File: src/rtl/mem_arbiter.sv
`default_nettype none
// ============================================================================
// Module   : mem_arbiter
// Brief    : Round-robin arbiter/sequencer sharing one memory access unit
//            between the instruction-fetch port and the load/store port.
// Revision : 1.0
// ============================================================================
module mem_arbiter #(
    parameter int unsigned TIMEOUT = 1024
) (
    input  logic        clk,
    input  logic        reset_n,
    input  logic        if_req_valid,
    output logic        if_req_ready,
    input  logic [31:0] if_addr,
    output logic        if_rsp_valid,
    output logic [31:0] if_rsp_data,
    output logic [3:0]  if_rsp_fault,
    input  logic        d_req_valid,
    output logic        d_req_ready,
    input  logic        d_is_write,
    input  logic        d_is_unsigned,
    input  logic [1:0]  d_op,
    input  logic [31:0] d_addr,
    input  logic [31:0] d_wdata,
    output logic        d_rsp_valid,
    output logic [31:0] d_rsp_data,
    output logic [3:0]  d_rsp_fault,
    output logic        mem_available,
    output logic        mem_is_write,
    output logic        mem_is_unsigned,
    output logic [1:0]  mem_op,
    output logic [31:0] mem_addr,
    output logic [31:0] mem_in,
    input  logic [31:0] mem_out,
    input  logic        mem_busy,
    input  logic        mem_op_fault,
    input  logic        mem_addr_fault,
    input  logic        mem_access_fault,
    output logic        busy
);

    localparam int unsigned CNT_W = (TIMEOUT < 2) ? 1 : $clog2(TIMEOUT + 1);

    typedef enum logic [1:0] {
        S_IDLE  = 2'd0,
        S_ISSUE = 2'd1,
        S_WAIT  = 2'd2,
        S_RESP  = 2'd3
    } state_t;

    state_t         state_q;
    logic           last_grant_q;   // 1 = data port
    logic           owner_q;        // 1 = data port
    logic [CNT_W-1:0] cnt_q;

    logic           mem_available_q;
    logic           mem_is_write_q;
    logic           mem_is_unsigned_q;
    logic [1:0]     mem_op_q;
    logic [31:0]    mem_addr_q;
    logic [31:0]    mem_in_q;

    logic           if_rsp_valid_q;
    logic [31:0]    if_rsp_data_q;
    logic [3:0]     if_rsp_fault_q;
    logic           d_rsp_valid_q;
    logic [31:0]    d_rsp_data_q;
    logic [3:0]     d_rsp_fault_q;

    logic           w_grant_if;
    logic           w_grant_d;
    logic           w_timeout;
    logic           w_done;
    logic [31:0]    rsp_data_d;
    logic [3:0]     rsp_fault_d;

    // Ties go to whichever port did not win the previous grant.
    always_comb begin
        w_grant_if = 1'b0;
        w_grant_d  = 1'b0;
        if (state_q == S_IDLE && !mem_busy) begin
            if (if_req_valid && d_req_valid) begin
                w_grant_d  = ~last_grant_q;
                w_grant_if = last_grant_q;
            end else begin
                w_grant_if = if_req_valid;
                w_grant_d  = d_req_valid;
            end
        end
    end

    assign w_timeout   = (TIMEOUT != 0) && mem_busy && (32'(cnt_q) == TIMEOUT);
    assign w_done      = !mem_busy || w_timeout;
    assign rsp_data_d  = mem_busy ? 32'h0 : mem_out;
    assign rsp_fault_d = mem_busy ? 4'b1000
                                  : {1'b0, mem_access_fault, mem_addr_fault, mem_op_fault};

    always_ff @(posedge clk or negedge reset_n) begin
        if (!reset_n) begin
            state_q           <= S_IDLE;
            last_grant_q      <= 1'b0;
            owner_q           <= 1'b0;
            cnt_q             <= '0;
            mem_available_q   <= 1'b0;
            mem_is_write_q    <= 1'b0;
            mem_is_unsigned_q <= 1'b0;
            mem_op_q          <= 2'b00;
            mem_addr_q        <= 32'h0;
            mem_in_q          <= 32'h0;
            if_rsp_valid_q    <= 1'b0;
            if_rsp_data_q     <= 32'h0;
            if_rsp_fault_q    <= 4'h0;
            d_rsp_valid_q     <= 1'b0;
            d_rsp_data_q      <= 32'h0;
            d_rsp_fault_q     <= 4'h0;
        end else begin
            if_rsp_valid_q <= 1'b0;
            d_rsp_valid_q  <= 1'b0;
            case (state_q)
                S_IDLE: begin
                    if (w_grant_if || w_grant_d) begin
                        owner_q           <= w_grant_d;
                        last_grant_q      <= w_grant_d;
                        mem_available_q   <= 1'b1;
                        mem_addr_q        <= w_grant_d ? d_addr : if_addr;
                        mem_op_q          <= w_grant_d ? d_op : 2'b10;
                        mem_is_write_q    <= w_grant_d & d_is_write;
                        mem_is_unsigned_q <= w_grant_d & d_is_unsigned;
                        mem_in_q          <= w_grant_d ? d_wdata : 32'h0;
                        state_q           <= S_ISSUE;
                    end
                end
                S_ISSUE: begin
                    cnt_q   <= '0;
                    state_q <= S_WAIT;
                end
                S_WAIT: begin
                    if (w_done) begin
                        // Dropping mem_available here gives the unit its idle re-arm cycle.
                        mem_available_q <= 1'b0;
                        state_q         <= S_RESP;
                        if (owner_q) begin
                            d_rsp_valid_q <= 1'b1;
                            d_rsp_data_q  <= rsp_data_d;
                            d_rsp_fault_q <= rsp_fault_d;
                        end else begin
                            if_rsp_valid_q <= 1'b1;
                            if_rsp_data_q  <= rsp_data_d;
                            if_rsp_fault_q <= rsp_fault_d;
                        end
                    end else begin
                        cnt_q <= cnt_q + 1'b1;
                    end
                end
                S_RESP: begin
                    state_q <= S_IDLE;
                end
                default: begin
                    state_q <= S_IDLE;
                end
            endcase
        end
    end

    assign if_req_ready    = w_grant_if;
    assign d_req_ready     = w_grant_d;
    assign if_rsp_valid    = if_rsp_valid_q;
    assign if_rsp_data     = if_rsp_data_q;
    assign if_rsp_fault    = if_rsp_fault_q;
    assign d_rsp_valid     = d_rsp_valid_q;
    assign d_rsp_data      = d_rsp_data_q;
    assign d_rsp_fault     = d_rsp_fault_q;
    assign mem_available   = mem_available_q;
    assign mem_is_write    = mem_is_write_q;
    assign mem_is_unsigned = mem_is_unsigned_q;
    assign mem_op          = mem_op_q;
    assign mem_addr        = mem_addr_q;
    assign mem_in          = mem_in_q;
    assign busy            = (state_q != S_IDLE);

endmodule
`default_nettype wire

File: config.mk
export PLATFORM = ihp-sg13g2
export DESIGN_NAME = mem_arbiter
export DESIGN_NICKNAME = d
export VERILOG_FILES = /design/src/rtl/mem_arbiter.sv
export SDC_FILE = /design/constraint.sdc
export NUM_CORES = 1
export LEC_CHECK = 0
export ABC_AREA = 0
export BUFFER_PORTS_ARGS = -buffer_cell sg13g2_buf_4
export CAP_MARGIN = 10
export CORE_UTILIZATION = 54
export DETAILED_ROUTE_END_ITERATION = 8
export GPL_TIMING_DRIVEN = 0
export PLACE_DENSITY = 0.95
export REMOVE_ABC_BUFFERS = 1
export SKIP_LAST_GASP = 1
export SLEW_MARGIN = 20
export SYNTH_ARGS = -nofsm -noshare
export SYNTH_HDL_FRONTEND = slang
export SYNTH_SLANG_ARGS = --single-unit
File: constraint.sdc
create_clock -name clk -period 2.98 [get_ports clk]
set_clock_uncertainty 0.15 [all_clocks]
set_input_delay 0.149 -clock clk [delete_from_list [all_inputs] [get_ports clk]]
set_output_delay 0.149 -clock clk [all_outputs]
set_load 0.005 [all_outputs]
# Word level (Yosys, flattened, before mapping)
# Index checks and enable logic that the tools add are counted.
# totals
output_inout_bits	146
inputBits	140
ff_bits	157
# op_classes
eq_ne	7
n_addsub	1
n_bitwise	3
muxes	23
n_reduce_logical	16
# op_table
op	n
two-way mux 32 bit	3
one-hot mux 11 bit (2 select lines)	1
two-way mux 1 bit	12
adder 11 x 1 -> 11 bit, second input constant	1
== test 11 bit, second input constant	1
two-way mux 11 bit	1
AND reduction 3 bit	3
one-hot mux 2 bit (4 select lines)	1
two-way mux 2 bit	3
AND reduction 2 bit	3
nonzero test 2 bit	3
== test 2 bit, second input constant	2
two-way mux 4 bit	1
inequality test 2 bit, second input constant	2
logical AND 1 bit	3
bitwise AND 1 bit	2
== test 2 x 1 -> 1 bit, second input constant	1
zero test 2 bit	1
logical OR 1 bit	2
inequality test 2 x 1 -> 1 bit, second input constant	1
one-hot mux 1 bit (2 select lines)	1
zero test 1 bit	1
inverter 1 bit	1

# Logic depth before layout (Yosys ltp)
# Gate-level depths: netlist of the first run.
# depth
ltp_word	6
depth_mapped	9
depth_no_buf	5

# Worst setup path after synthesis of the first run
# Ideal clock, no wire load.
# synth_timing
path_type	register to register
from	register cnt_q[2]
to	register d_rsp_data_q[22] (netlist: d_rsp_data[22])
setup_time_ns	0.119
period_less_slack_ns	1.259
path_stages_with_launch	9
path_buffers	4
setup_slack_ns	1.721
arrival_ns	0.990
path_cell_list	dfrbpq_1 > buf_8 > nor4_2 > nand4_1 > buf_4 > a21o_1 > buf_8 > buf_8 > a21o_1
# synth_via
elab_chain_cells	4
# synth_lines
item	line	text
start: declaration	55	logic [CNT_W-1:0] cnt_q;
start signal: assignment	153	cnt_q <= cnt_q + 1'b1;
== test 11 bit	93	assign w_timeout = (TIMEOUT != 0) && mem_busy && (32'(cnt_q) == TIMEOUT);
logical AND 1 bit	93	
logical OR 1 bit	94	assign w_done = !mem_busy || w_timeout;
AND reduction 3 bit (no source line)	--	
end signal: assignment	145	d_rsp_data_q <= rsp_data_d;
end: declaration	68	logic [31:0] d_rsp_data_q;
# Every way passes these cells.
# A chain may end at the register's enable or synchronous reset.

# Worst setup path in the final report of the first run
# layout_timing
from	register state_q[0]
to	output port d_req_ready
# layout_via
elab_chain_cells	3
# layout_lines
item	line	text
start: declaration	52	state_t state_q;
start signal: assignment	101	state_q <= S_IDLE;
start signal: assignment	131	state_q <= S_ISSUE;
start signal: assignment	136	state_q <= S_WAIT;
zero test 2 bit	82	if (state_q == S_IDLE && !mem_busy) begin
logical AND 1 bit	82	
two-way mux 1 bit	82	
end: declaration	20	output logic d_req_ready,
# Every way passes these cells.

==> load_flow_metrics.sql, run 1 <==
INSERT INTO impl_metrics (metric_group, metric, value, unit) VALUES
('pwr', 'clock_power_share', '23.7', '%'),
('clock_network', 'post_cts_setup_buffers', '0', ''),
('synthesis', 'ys.warnings.count', '1', ''),
('critical_path', 'worstSetupPathDepth', '11', ''),
('clock_network', 'clock-root-buffer', 'buf_8', ''),
('critical_path', 'reg2reg_depth', '13', ''),
('timing', 'min_period_over_period', '93.9', '%'),
('pwr', 'cell_internal_power_dissipation', '7.58', 'mW'),
('routing', 'viasPerCell', '6.64', ''),
('timing', 'worst_slew_margin_rel', '86.7', '%'),
('critical_path', 'worst-path-buf-inv', '9', ''),
('synthesis', 'primary_ff_master_synth', 'dfrbpq_1', ''),
('layout', 'design.final.nets', '1269', ''),
('clock_network', 'cts_num_sinks', '157', ''),
('pwr', 'power.leakage', '427', 'nW'),
('critical_path', 'cp_data_arrival_time', '2500', 'ps'),
('place', 'dp.final_hpwl', '27.3', 'mm'),
('timing', 'final_count_of_negative_setup_slack_endpoints', '0', ''),
('global_routing', 'grt_first_pass_wirelength', '65.5', 'mm'),
('critical_path', 'cell_breakdown_of_the_critical_path', 'buf_1 > buf_1 > nor3_2 > nand3_1 > buf_1 > buf_1 > inv_2 > buf_1 > buf_1 > buf_1 > buf_4', ''),
('synthesis', 'synth_simple_gate_area_share', '9.00', '%'),
('synthesis', 'syn_inst', '617', ''),
('routing', 'wl_per_cell', '40.5', 'um'),
('timing', 'fin_worst_hold_slack', '78.2', 'ps'),
('layout', 'insertedDiodeCount', '0', ''),
('critical_path', 'timing.critical_path.slowest_stage_cell', 'nand3_1', ''),
('synthesis', 'combinational_family_with_the_most_area_after_synthesis', 'compound AO/OA/AOI/OAI gates', ''),
('routing', 'drt_first_pass_iters', '5', ''),
('synthesis', 'synthMuxAreaShare', '9.23', '%'),
('synthesis', 'ys_types', '29', ''),
('routing', 'vias', '7508', ''),
('die', 'floorplan.core_area', '23000', 'um^2'),
('hold_path', 'holdCritPathClass', 'primary input to register', ''),
('layout', 'synthToLayoutAreaGrowth', '62.4', '%'),
('pwr', 'total_power', '10.0', 'mW'),
('die', 'top_level_ports', '286', ''),
('global_routing', 'overflow', '0', ''),
('global_routing', 'antenna_found_initial', '0', ''),
('layout', 'post_route_cells_drive_above_1_share', '29.8', '%'),
('pwr', 'powerDensity', '492', 'nW/um^2'),
('clock_network', 'clk_latency', '370', 'ps'),
('job', 'drv.max_cap_violation_count', '0', ''),
('layout', 'layout.filler_cells', '564', ''),
('die', 'dieArea', '35200', 'um^2'),
('status', 'outcome', 'finished with violations', ''),
('synthesis', 'synth_area_leaders', 'dfrbpq_1, mux2_1, o21ai_1', ''),
('clock_network', 'clock_tree.htree_level_count', '5', ''),
('routing', 'detailroute.wirelength.metal3', '14.2', 'mm'),
('pwr', 'p_sw_share', '24.6', '%'),
('routing', 'drcViolationCount', '0', ''),
('timing', 'finalMaxSlewViolations', '0', ''),
('synthesis', 'synth_compound_gate_area_share', '11.3', '%'),
('synthesis', 'synth_seq_area_share', '61.2', '%'),
('routing', 'route.layer.metal2.wl', '25.4', 'mm'),
('status', 'violations', 'max-fanout violations', ''),
('routing', 'dr.first_iter.drc_count', '828', ''),
('place', 'dpl-instance-area', '16700', 'um^2'),
('timing', 'grt_setup_unrepaired', 'false', ''),
('place', 'gp_routability_congestion', '0.565', ''),
('global_routing', 'groute.usage.overall', '17.1', '%'),
('clock_network', 'cts_tree', 'done', ''),
('critical_path', 'timing_worst_setup_path_type', 'register to output pin', ''),
('synthesis', 'post_synth.cell_area_avg', '20.4', 'um^2'),
('timing', 'fanout_violations', '1', ''),
('clock_network', 'post_cts.resized_instances', '0', ''),
('clock_network', 'number_of_buffers_created_by_cts', '49', ''),
('die', 'die_extent_in_x', '188', 'um'),
('timing', 'max_clock_freq', '357', 'MHz'),
('critical_path', 'critical_path.max_stage_delay', '270', 'ps'),
('pwr', 'comb_power_share', '30.3', '%'),
('synthesis', 'synth_top_cell_by_area', 'dfrbpq_1', '');
[Yosys cell counts, types with 8 or more instances]
master and number:
a22oi_1 36, dfrbpq_1 157, buf_1 8, o21ai_1 54, a21o_1 38, buf_4 8
nand3_1 11, buf_8 12, buf_2 16, inv_1 82, nand2_1 42, mux2_1 64
and2_1 39
[path summary, 6_finish.rpt]
path / endpoint / start / slack [ps]
min in group asynchronous: if_rsp_data[4] / reset_n / 180
worst min register to register: if_rsp_data[28] / if_rsp_data[28] / 150
worst max register to register: mem_in[17] / state_q[0] / 270
worst max-delay path: d_req_ready / state_q[0] / 180
max in group asynchronous: mem_in[31] / reset_n / 1850
worst min-delay path: mem_in[11] / d_req_valid / 80
[layout make-up]
class	instances	area [um^2]	share of cell area [%]
flip-flops and latches	157	7690	37.7
repair buffers	506	6970	34.1
multi-input cells	332	3780	18.5
clock buffers	49	1500	7.36
inverters	83	454	2.22
clock inverters	3	16.3	0.0800
[logic make-up after synthesis]
| group | Yosys count |
|---|---|
| XOR/XNOR | 5 |
| AO/OA/AOI/OAI | 134 |
| flip-flops | 157 |
| multiplexers | 64 |
| AND/OR/NAND/NOR | 129 |
| buffers and inverters | 128 |
[metal layers]
layer / GRT usage (%) / vias to the layer above / part of all wire [%]
Metal5: 0 / - / 0.057
Metal4: 4.20 / 7 / 13
Metal3: 18.4 / 588 / 31
Metal2: 50.3 / 3693 / 56
Metal1: - / 3220 / -
[through the flow]
| step | std cells | utilization [%] | worst slack, ps | setup TNS, ps |
|---|---|---|---|---|
| 2_1_floorplan | 572 | - | 235 | 0 |
| 3_3_place_gp | 857 | 69.8 | -697 | -31420 |
| 3_5_place_dp | 942 | 72.5 | 467 | 0 |
| 4_1_cts | 1130 | 88.8 | 300 | 0 |
| 5_1_grt | 1130 | 88.8 | 33.5 | 0 |
| 6_report | 1130 | 88.8 | 182 | 0 |
[layout by cell type (no fill, tap or decap)]
cell / instances
inv_2: 1
a21oi_1: 6
and2_1: 39
buf_8: 33
a22oi_1: 36
nor4_1: 7
mux2_1: 64
buf_4: 285
xor2_1: 1
nand3_1: 11
dlygate4sd3_1: 136
inv_1: 85
dfrbpq_1: 157
nor2_1: 5
a21o_1: 38
buf_16: 16
nand4_1: 2
nor3_1: 7
nor4_2: 1
nand2b_1: 5
xnor2_1: 4
buf_1: 85
or2_1: 1
or3_1: 1
nor2b_1: 5
nor3_2: 1
o21ai_1: 54
nand3b_1: 2
nand2_1: 42
[worst register-to-register path, delay by kind of cell (launching register included)]
kind	cells	stage delay (ps)
DFF	1	170
and+or+nand+nor	2	440
AOI/OAI and AO/OA	1	170
buffers and inverters	10	1680
[sequential cells by signal, indices dropped and copies added, names as in the netlist]
register,cells
d_rsp_valid,1
cnt_q,11
mem_addr,32
state_q,2
if_rsp_valid,1
mem_is_write,1
mem_available,1
d_rsp_fault,4
mem_op,2
d_rsp_data,32
mem_in,32
if_rsp_fault,4
owner_q,1
if_rsp_data,32
mem_is_unsigned,1
[power groups by stage]
stage | sequential, mW | clock [mW] | combinational (mW)
after floorplan | 4.48 | 0 | 0.867
after global placement | 4.54 | 0 | 2.32
after detailed placement | 4.53 | 0 | 2.48
after CTS | 4.54 | 2.32 | 2.89
after global routing | 4.66 | 2.47 | 3.24
final | 4.61 | 2.38 | 3.05
[timing repair]
item / CTS / global route
hold endpoints to repair: 139 / 0
hold buffers: 136 / 0
endpoints found under the setup margin: 0 / 0
Note: power is estimated with default switching activity, not from simulation.
==> run 2: changes to the inputs <==
- clock period: 2.98 -> 3.47 ns (I/O delays scaled with it)
==> run 2 against run 1 <==
The run still ends with max-fanout violations unresolved. Clock power fell by 14%. Combinational power shrank 14%. First-iteration DRC count is 12% lower. Global-route usage about the same. Highest routed layer unchanged. Critical path depth stayed put. Largest power group unchanged. Total power is 14% lower.
==> load_flow_metrics.sql, run 2 (synthesized netlist as in run 1, its figures left out) <==
INSERT INTO impl_metrics (metric_group, metric, value, unit) VALUES
('global_routing', 'grt_pass1_vias', '7303', ''),
('clock_network', 'post_cts_setup_buffers', '0', ''),
('die', 'die_extent_in_x', '188', 'um'),
('place', 'gp_routability_congestion', '0.565', ''),
('die', 'fp.dieH', '188', 'um'),
('place', 'dp.final_hpwl', '27.3', 'mm'),
('global_routing', 'grt_first_pass_wirelength', '65.4', 'mm'),
('global_routing', 'antenna_found_initial', '0', ''),
('critical_path', 'start_kind', 'register', ''),
('pwr', 'total_power', '8.64', 'mW'),
('layout', 'post_route_cells_drive_above_1_share', '29.8', '%'),
('timing', 'min_period_over_period', '80.5', '%'),
('place', 'dpl-instance-area', '16700', 'um^2'),
('status', 'outcome', 'finished with violations', ''),
('timing', 'final_count_of_negative_setup_slack_endpoints', '0', ''),
('layout', 'layout.filler_cells', '571', ''),
('critical_path', 'cp_data_arrival_time', '2470', 'ps'),
('critical_path', 'cp-end-kind', 'output pin', ''),
('layout', 'mostFrequentLayoutCell', 'buf_4', ''),
('clock_network', 'cts_num_sinks', '157', ''),
('layout', 'design.final.nets', '1268', ''),
('routing', 'vias', '7491', ''),
('clock_network', 'clk_latency', '370', 'ps'),
('hold_path', 'holdCritPathClass', 'primary input to register', ''),
('clock_network', 'number_of_buffers_created_by_cts', '49', ''),
('global_routing', 'overflow', '0', ''),
('place', 'port-buffer-count', '285', ''),
('timing', 'final.min_clock_period', '2800', 'ps'),
('timing', 'grt_setup_unrepaired', 'false', ''),
('timing', 'max_clock_freq', '358', 'MHz'),
('layout', 'finalCoreUtilization', '88.7', '%'),
('die', 'floorplan.initialDensity', '54.7', '%'),
('routing', 'wl_per_cell', '40.5', 'um'),
('timing', 'fanout_violations', '1', ''),
('die', 'rows', '40', ''),
('clock_network', 'clock_tree.htree_level_count', '5', ''),
('timing', 'worst_slew_pin_slew', '353', 'ps'),
('layout', 'synthToLayoutAreaGrowth', '62.3', '%'),
('layout', 'insertedDiodeCount', '0', ''),
('timing', 'worst_slew_margin_rel', '85.9', '%'),
('clock_network', 'clkSlewWorstSetupHoldPaths', '30', 'ps'),
('clock_network', 'cts-root-to-sink-buffers', '3', ''),
('layout', 'design_area', '20400', 'um^2'),
('timing', 'finalHoldViolCount', '0', ''),
('timing', 'finalMaxSlewViolations', '0', ''),
('global_routing', 'grt_start_max_net_pins', '17', ''),
('routing', 'viasPerCell', '6.64', ''),
('clock_network', 'cts_tree', 'done', ''),
('pwr', 'powerDensity', '423', 'nW/um^2'),
('status', 'violations', 'max-fanout violations', ''),
('critical_path', 'timing_worst_setup_path_type', 'register to output pin', ''),
('routing', 'drt_first_pass_iters', '4', ''),
('clock_network', 'clock-root-buffer', 'buf_8', ''),
('pwr', 'power.leakage', '427', 'nW'),
('routing', 'dr.first_iter.drc_count', '731', ''),
('die', 'num_tap_cells', '0', ''),
('critical_path', 'timing.critical_path.fanout_max', '8', ''),
('pwr', 'max-vdd-ir-drop', '10.8', 'mV'),
('die', 'dieArea', '35200', 'um^2'),
('global_routing', 'groute.usage.overall', '17.1', '%'),
('die', 'floorplan.core_area', '23000', 'um^2'),
('die', 'top_level_ports', '286', ''),
('routing', 'routed_wl', '45.7', 'mm'),
('job', 'drv.max_cap_violation_count', '0', ''),
('layout', 'most-common-layout-cells', 'buf_4, dfrbpq_1, dlygate4sd3_1, inv_1, buf_1', ''),
('routing', 'drcViolationCount', '0', ''),
('critical_path', 'cp.required', '3150', 'ps'),
('routing', 'antenna_left', '0', '');
-- run 2: cell count changes in the layout (fill, tap and decap cells not counted), sizes merged --
cell         before  now
dlygate4sd3     136  135
-- run 2: metal layers --
metal   vias up  global-route usage, %  routed length [um]
Metal1     3220                      -                   -
Metal2     3699                   50.4               25800
Metal3      570                   18.4               14300
Metal4        2                   3.97                5610
Metal5        -                      0                   9
-- run 2: final cells by class --
type | instances | area [um^2] | area share (%)
clock buffer | 49 | 1500 | 7.37
clock inverter | 3 | 16.3 | 0.0800
inverter | 83 | 454 | 2.22
multi-input combinational | 332 | 3780 | 18.5
sequential | 157 | 7690 | 37.7
timing repair buffer | 505 | 6960 | 34.1
-- run 2: timing repair --
action / in CTS / in global routing
resized for setup: 0 / 0
hold endpoints to repair: 138 / 0
hold buffers: 135 / 0
setup endpoints to repair: 0 / 0
-- run 2: stage by stage --
step           hold slack (ps)  cells  worst slack, ps  TNS [ps]
2_1_floorplan              119    572              725         0
3_3_place_gp               129    857             -231     -5960
3_5_place_dp               134    942              957         0
4_1_cts                   20.7   1129              766         0
5_1_grt                   40.8   1129              544         0
6_report                  53.7   1129              675         0
-- run 2: power by group --
part	switching, mW	internal, mW	total, mW
registers	0.393	3.57	3.96
logic	1.06	1.57	2.63
clock network	0.677	1.37	2.05
total	2.13	6.51	8.64
-- run 2: final timing paths --
check	depth (start not counted)	endpoint	startpoint	slack, ps
min reg2reg	2	mem_op[1]	mem_op[1]	140
max reg2reg	13	mem_in[8]	state_q[0]	760
max	11	d_req_ready	state_q[0]	670
min	4	cnt_q[0]	mem_busy	50
min in group asynchronous	3	if_rsp_data[9]	reset_n	220
max in group asynchronous	5	mem_in[31]	reset_n	2310
-- run 2: critical path, cell delays in order (launching register included) --
cell      delay, ps
dfrbpq_1        170
buf_1           100
buf_1           180
nor3_2          160
nand3_1         240
buf_1           250
buf_1           270
inv_2            60
buf_1           140
buf_1           200
buf_1           200
buf_4           140
==> run 3: changes to the inputs <==
- ABC_AREA: 0 -> 1
- CORE_UTILIZATION: 54 -> 46
- PLACE_DENSITY: 0.95 -> 0.9
- clock period: 3.47 -> 2.2 ns (I/O delays scaled with it)
==> run 3 against run 2 <==
The flow still finishes with violations (max-fanout violations). Flip-flop and latch count stayed put. Synthesized cell count is 26% higher. Global-route usage is 2.9 points lower. Count of clock-buffer cells in the layout stayed put. Total power is 55% higher. Routed wire length is 3.9% lower. Largest cell class unchanged.
==> load_flow_metrics.sql, run 3 <==
INSERT INTO impl_metrics (metric_group, metric, value, unit) VALUES
('status', 'outcome', 'finished with violations', ''),
('status', 'violations', 'max-fanout violations', ''),
('layout', 'insertedDiodeCount', '0', ''),
('pwr', 'powerDensity', '646', 'nW/um^2'),
('critical_path', 'cp-end-kind', 'register', ''),
('clock_network', 'cts_tree', 'done', ''),
('die', 'floorplan.core_area', '27000', 'um^2'),
('die', 'top_level_ports', '286', ''),
('hold_path', 'timing.hold.worst_path_depth', '4', ''),
('synthesis', 'ys.warnings.count', '1', ''),
('die', 'dieArea', '40700', 'um^2'),
('die', 'floorplan.initialDensity', '47.3', '%'),
('critical_path', 'cp_data_arrival_time', '2200', 'ps'),
('routing', 'drcViolationCount', '0', ''),
('critical_path', 'cp.required', '2290', 'ps'),
('job', 'drv.max_cap_violation_count', '0', ''),
('pwr', 'total_power', '13.4', 'mW'),
('place', 'post-place-ws', '-146', 'ps'),
('global_routing', 'overflow', '0', ''),
('critical_path', 'crit-reg2reg-capture', 'mem_addr[26]', ''),
('critical_path', 'timing_worst_setup_path_type', 'register to register', ''),
('synthesis', 'post_synth.cell_area_avg', '16.4', 'um^2'),
('synthesis', 'synth_top_cell_by_area', 'dfrbpq_1', ''),
('timing', 'final.min_clock_period', '2110', 'ps'),
('place', 'port-buffer-count', '285', ''),
('timing', 'worst_slew_margin_rel', '86.9', '%'),
('global_routing', 'antenna_found_initial', '0', ''),
('clock_network', 'number_of_buffers_created_by_cts', '49', ''),
('place', 'dp.final_hpwl', '27.1', 'mm'),
('routing', 'dr.first_iter.drc_count', '746', ''),
('hold_path', 'min_to', 'mem_in[27]', ''),
('die', 'rows', '43', ''),
('clock_network', 'clock-root-buffer', 'buf_8', ''),
('hold_path', 'holdCritPathClass', 'primary input to register', ''),
('synthesis', 'primary_ff_master_synth', 'dfrbpq_1', ''),
('global_routing', 'grt_pass1_vias', '7953', ''),
('layout', 'mostFrequentLayoutCell', 'buf_4', ''),
('routing', 'vias', '7946', ''),
('place', 'placed_instances', '1115', ''),
('layout', 'post_route_cells_drive_above_1_share', '26.9', '%'),
('global_routing', 'grt_start_max_net_pins', '17', ''),
('timing', 'final_count_of_negative_setup_slack_endpoints', '0', ''),
('pwr', 'power.leakage', '650', 'nW'),
('routing', 'wl_per_cell', '33.7', 'um'),
('timing', 'grt_setup_unrepaired', 'false', ''),
('critical_path', 'timing.critical_path.fanout_max', '8', ''),
('global_routing', 'grt_first_pass_wirelength', '64.8', 'mm'),
('critical_path', 'reg2reg_depth', '12', ''),
('pwr', 'cell_internal_power_dissipation', '10.1', 'mW'),
('routing', 'route.layer.metal2.wl', '21.8', 'mm'),
('routing', 'viasPerCell', '6.10', ''),
('global_routing', 'groute.usage.overall', '14.2', '%'),
('synthesis', 'synth_seq_area_share', '60.2', '%'),
('timing', 'finalMaxSlewViolations', '0', ''),
('synthesis', 'yosysTopAreaCellShare', '60.2', '%'),
('critical_path', 'regToRegStartpoint', 'state_q[1]', ''),
('layout', 'final_cell_count_no_fill', '1303', ''),
('synthesis', 'yosysMostFrequentCell', 'dfrbpq_1', ''),
('routing', 'dr_wl_metal4', '3.64', 'mm'),
('routing', 'maxUsedRoutingLayer', 'Metal5', ''),
('layout', 'design.final.nets', '1442', ''),
('timing', 'worst_slew_pin_slew', '328', 'ps'),
('hold_path', 'min_from', 'if_req_valid', ''),
('synthesis', 'commonest_cells_in_the_netlist', 'dfrbpq_1, inv_1, nor2_1', ''),
('pwr', 'comb_power_share', '29.8', '%'),
('timing', 'min_period_over_period', '96.0', '%'),
('pwr', 'switchingPower', '3.34', 'mW'),
('critical_path', 'rrSetupSlack', '90', 'ps'),
('routing', 'routed_wl', '43.9', 'mm'),
('layout', 'synthToLayoutAreaGrowth', '62.5', '%'),
('pwr', 'p_seq_share', '46.6', '%'),
('synthesis', 'ys_types', '22', ''),
('pwr', 'max-vdd-ir-drop', '16.3', 'mV'),
('place', 'gp_routability_congestion', '0.611', ''),
('pwr', 'clock_power_share', '23.6', '%'),
('die', 'die_extent_in_x', '202', 'um'),
('synthesis', 'synth-seq-cells', '157', ''),
('synthesis', 'syn_inst', '780', ''),
('critical_path', 'start_kind', 'register', ''),
('layout', 'most-common-layout-cells', 'buf_4, dfrbpq_1, dlygate4sd3_1, inv_1, nor2_1', ''),
('timing', 'fanout_violations', '1', ''),
('timing', 'max_clock_freq', '473', 'MHz'),
('clock_network', 'clock_tree.htree_level_count', '5', ''),
('die', 'num_tap_cells', '0', ''),
('pwr', 'p_sw_share', '24.9', '%'),
('routing', 'antenna_left', '0', ''),
('clock_network', 'cts-root-to-sink-buffers', '3', ''),
('die', 'fp.dieH', '202', 'um'),
('layout', 'finalCoreUtilization', '76.9', '%'),
('clock_network', 'cts_num_sinks', '157', ''),
('timing', 'finalWorstSetupSlack', '87.6', 'ps'),
('clock_network', 'clkSlewWorstSetupHoldPaths', '30', 'ps'),
('clock_network', 'clk_latency', '370', 'ps'),
('synthesis', 'synth_area_leaders', 'dfrbpq_1, a21oi_1, nor2_1', ''),
('timing', 'finalHoldViolCount', '0', ''),
('routing', 'drt_first_pass_iters', '5', ''),
('routing', 'detailroute.wirelength.metal3', '18.4', 'mm'),
('synthesis', 'post_synth_instance_area', '12800', 'um^2');
-- run 3: cell types whose count changed in the layout (fill, tap and decap cells not counted), sizes merged, moves of 4 or more --
| cell | previous run | this run |
|---|---|---|
| xnor2 | 4 | 0 |
| mux2 | 64 | 0 |
| o21ai | 54 | 79 |
| buf | 419 | 427 |
| nor2 | 5 | 119 |
| a21oi | 6 | 113 |
| a21o | 38 | 0 |
| nor2b | 5 | 40 |
| nand3 | 11 | 5 |
| and2 | 39 | 0 |
| a22oi | 36 | 3 |
| nand2 | 42 | 80 |
| nor4 | 8 | 0 |
| inv | 86 | 133 |
-- run 3: worst max-delay path by stage --
stage	startpoint	end	slack, ps	depth (start not counted)
floorplan	state_q[1]	mem_in[0]	-1010	8
global placement	mem_busy	mem_op[0]	-2810	7
detailed placement	mem_busy	mem_in[6]	-150	15
CTS	state_q[0]	mem_addr[27]	20	14
global route	state_q[1]	mem_addr[26]	20	12
finish	state_q[1]	mem_addr[26]	90	12
-- run 3: what timing repair did --
item / in CTS / in global routing
endpoints found under the setup margin: 0 / 33
endpoints found under the hold margin: 138 / 0
setup buffers: 0 / 0
hold buffers: 138 / 0
resized for setup: 0 / 5
-- run 3: metal layers --
metal / vias up / global-route usage, %
Metal1: 3621 / -
Metal2: 3797 / 36.9
Metal3: 511 / 20.6
Metal4: 17 / 1.47
Metal5: - / 0.0170
-- run 3: logic make-up after synthesis --
| kind of cell | synth area share, % |
|---|---|
| AND/OR/NAND/NOR | 15.5 |
| AO/OA/AOI/OAI | 13.9 |
| flip-flops | 60.2 |
| buffers and inverters | 10.4 |
-- run 3: area by class of cell --
cell class                 instances  area (um^2)
clock buffer                      49         1500
clock inverter                     3         16.3
fill                             906         6230
inverter                         130          715
multi-input combinational        448         3760
sequential                       157         7690
timing repair buffer             516         7070
-- run 3: power groups by stage --
stage / Sequential, mW / Combinational (mW) / Clock (mW)
after global placement: 6.12 / 3.11 / 0
after floorplan: 6.08 / 1.03 / 0
after detailed placement: 6.16 / 3.23 / 0
final: 6.25 / 4.00 / 3.17
after global routing: 6.32 / 4.29 / 3.29
after CTS: 6.16 / 3.78 / 3.14
-- run 3: critical path, cell delays in order, from the launching register on --
cell           delay, ps
dfrbpq_1             180
inv_1                 60
nand2_1               90
nor2_2                70
nand2_1              290
inv_4                 70
buf_1                160
nor2_1               100
buf_2                140
buf_2                150
nand2_1               70
o21ai_1               60
dlygate4sd3_1        410
-- run 3: stage by stage --
stage / hold WS [ps] / TNS (ps) / cell area [um^2]
4_1_cts: 10.6 / 0 / 20800
5_1_grt: 57.1 / 0 / 20800
3_3_place_gp: 127 / -223860 / 16300
6_report: 33.8 / 0 / 20800
3_5_place_dp: 130 / -913 / 17000
2_1_floorplan: 57.0 / -69280 / 12200
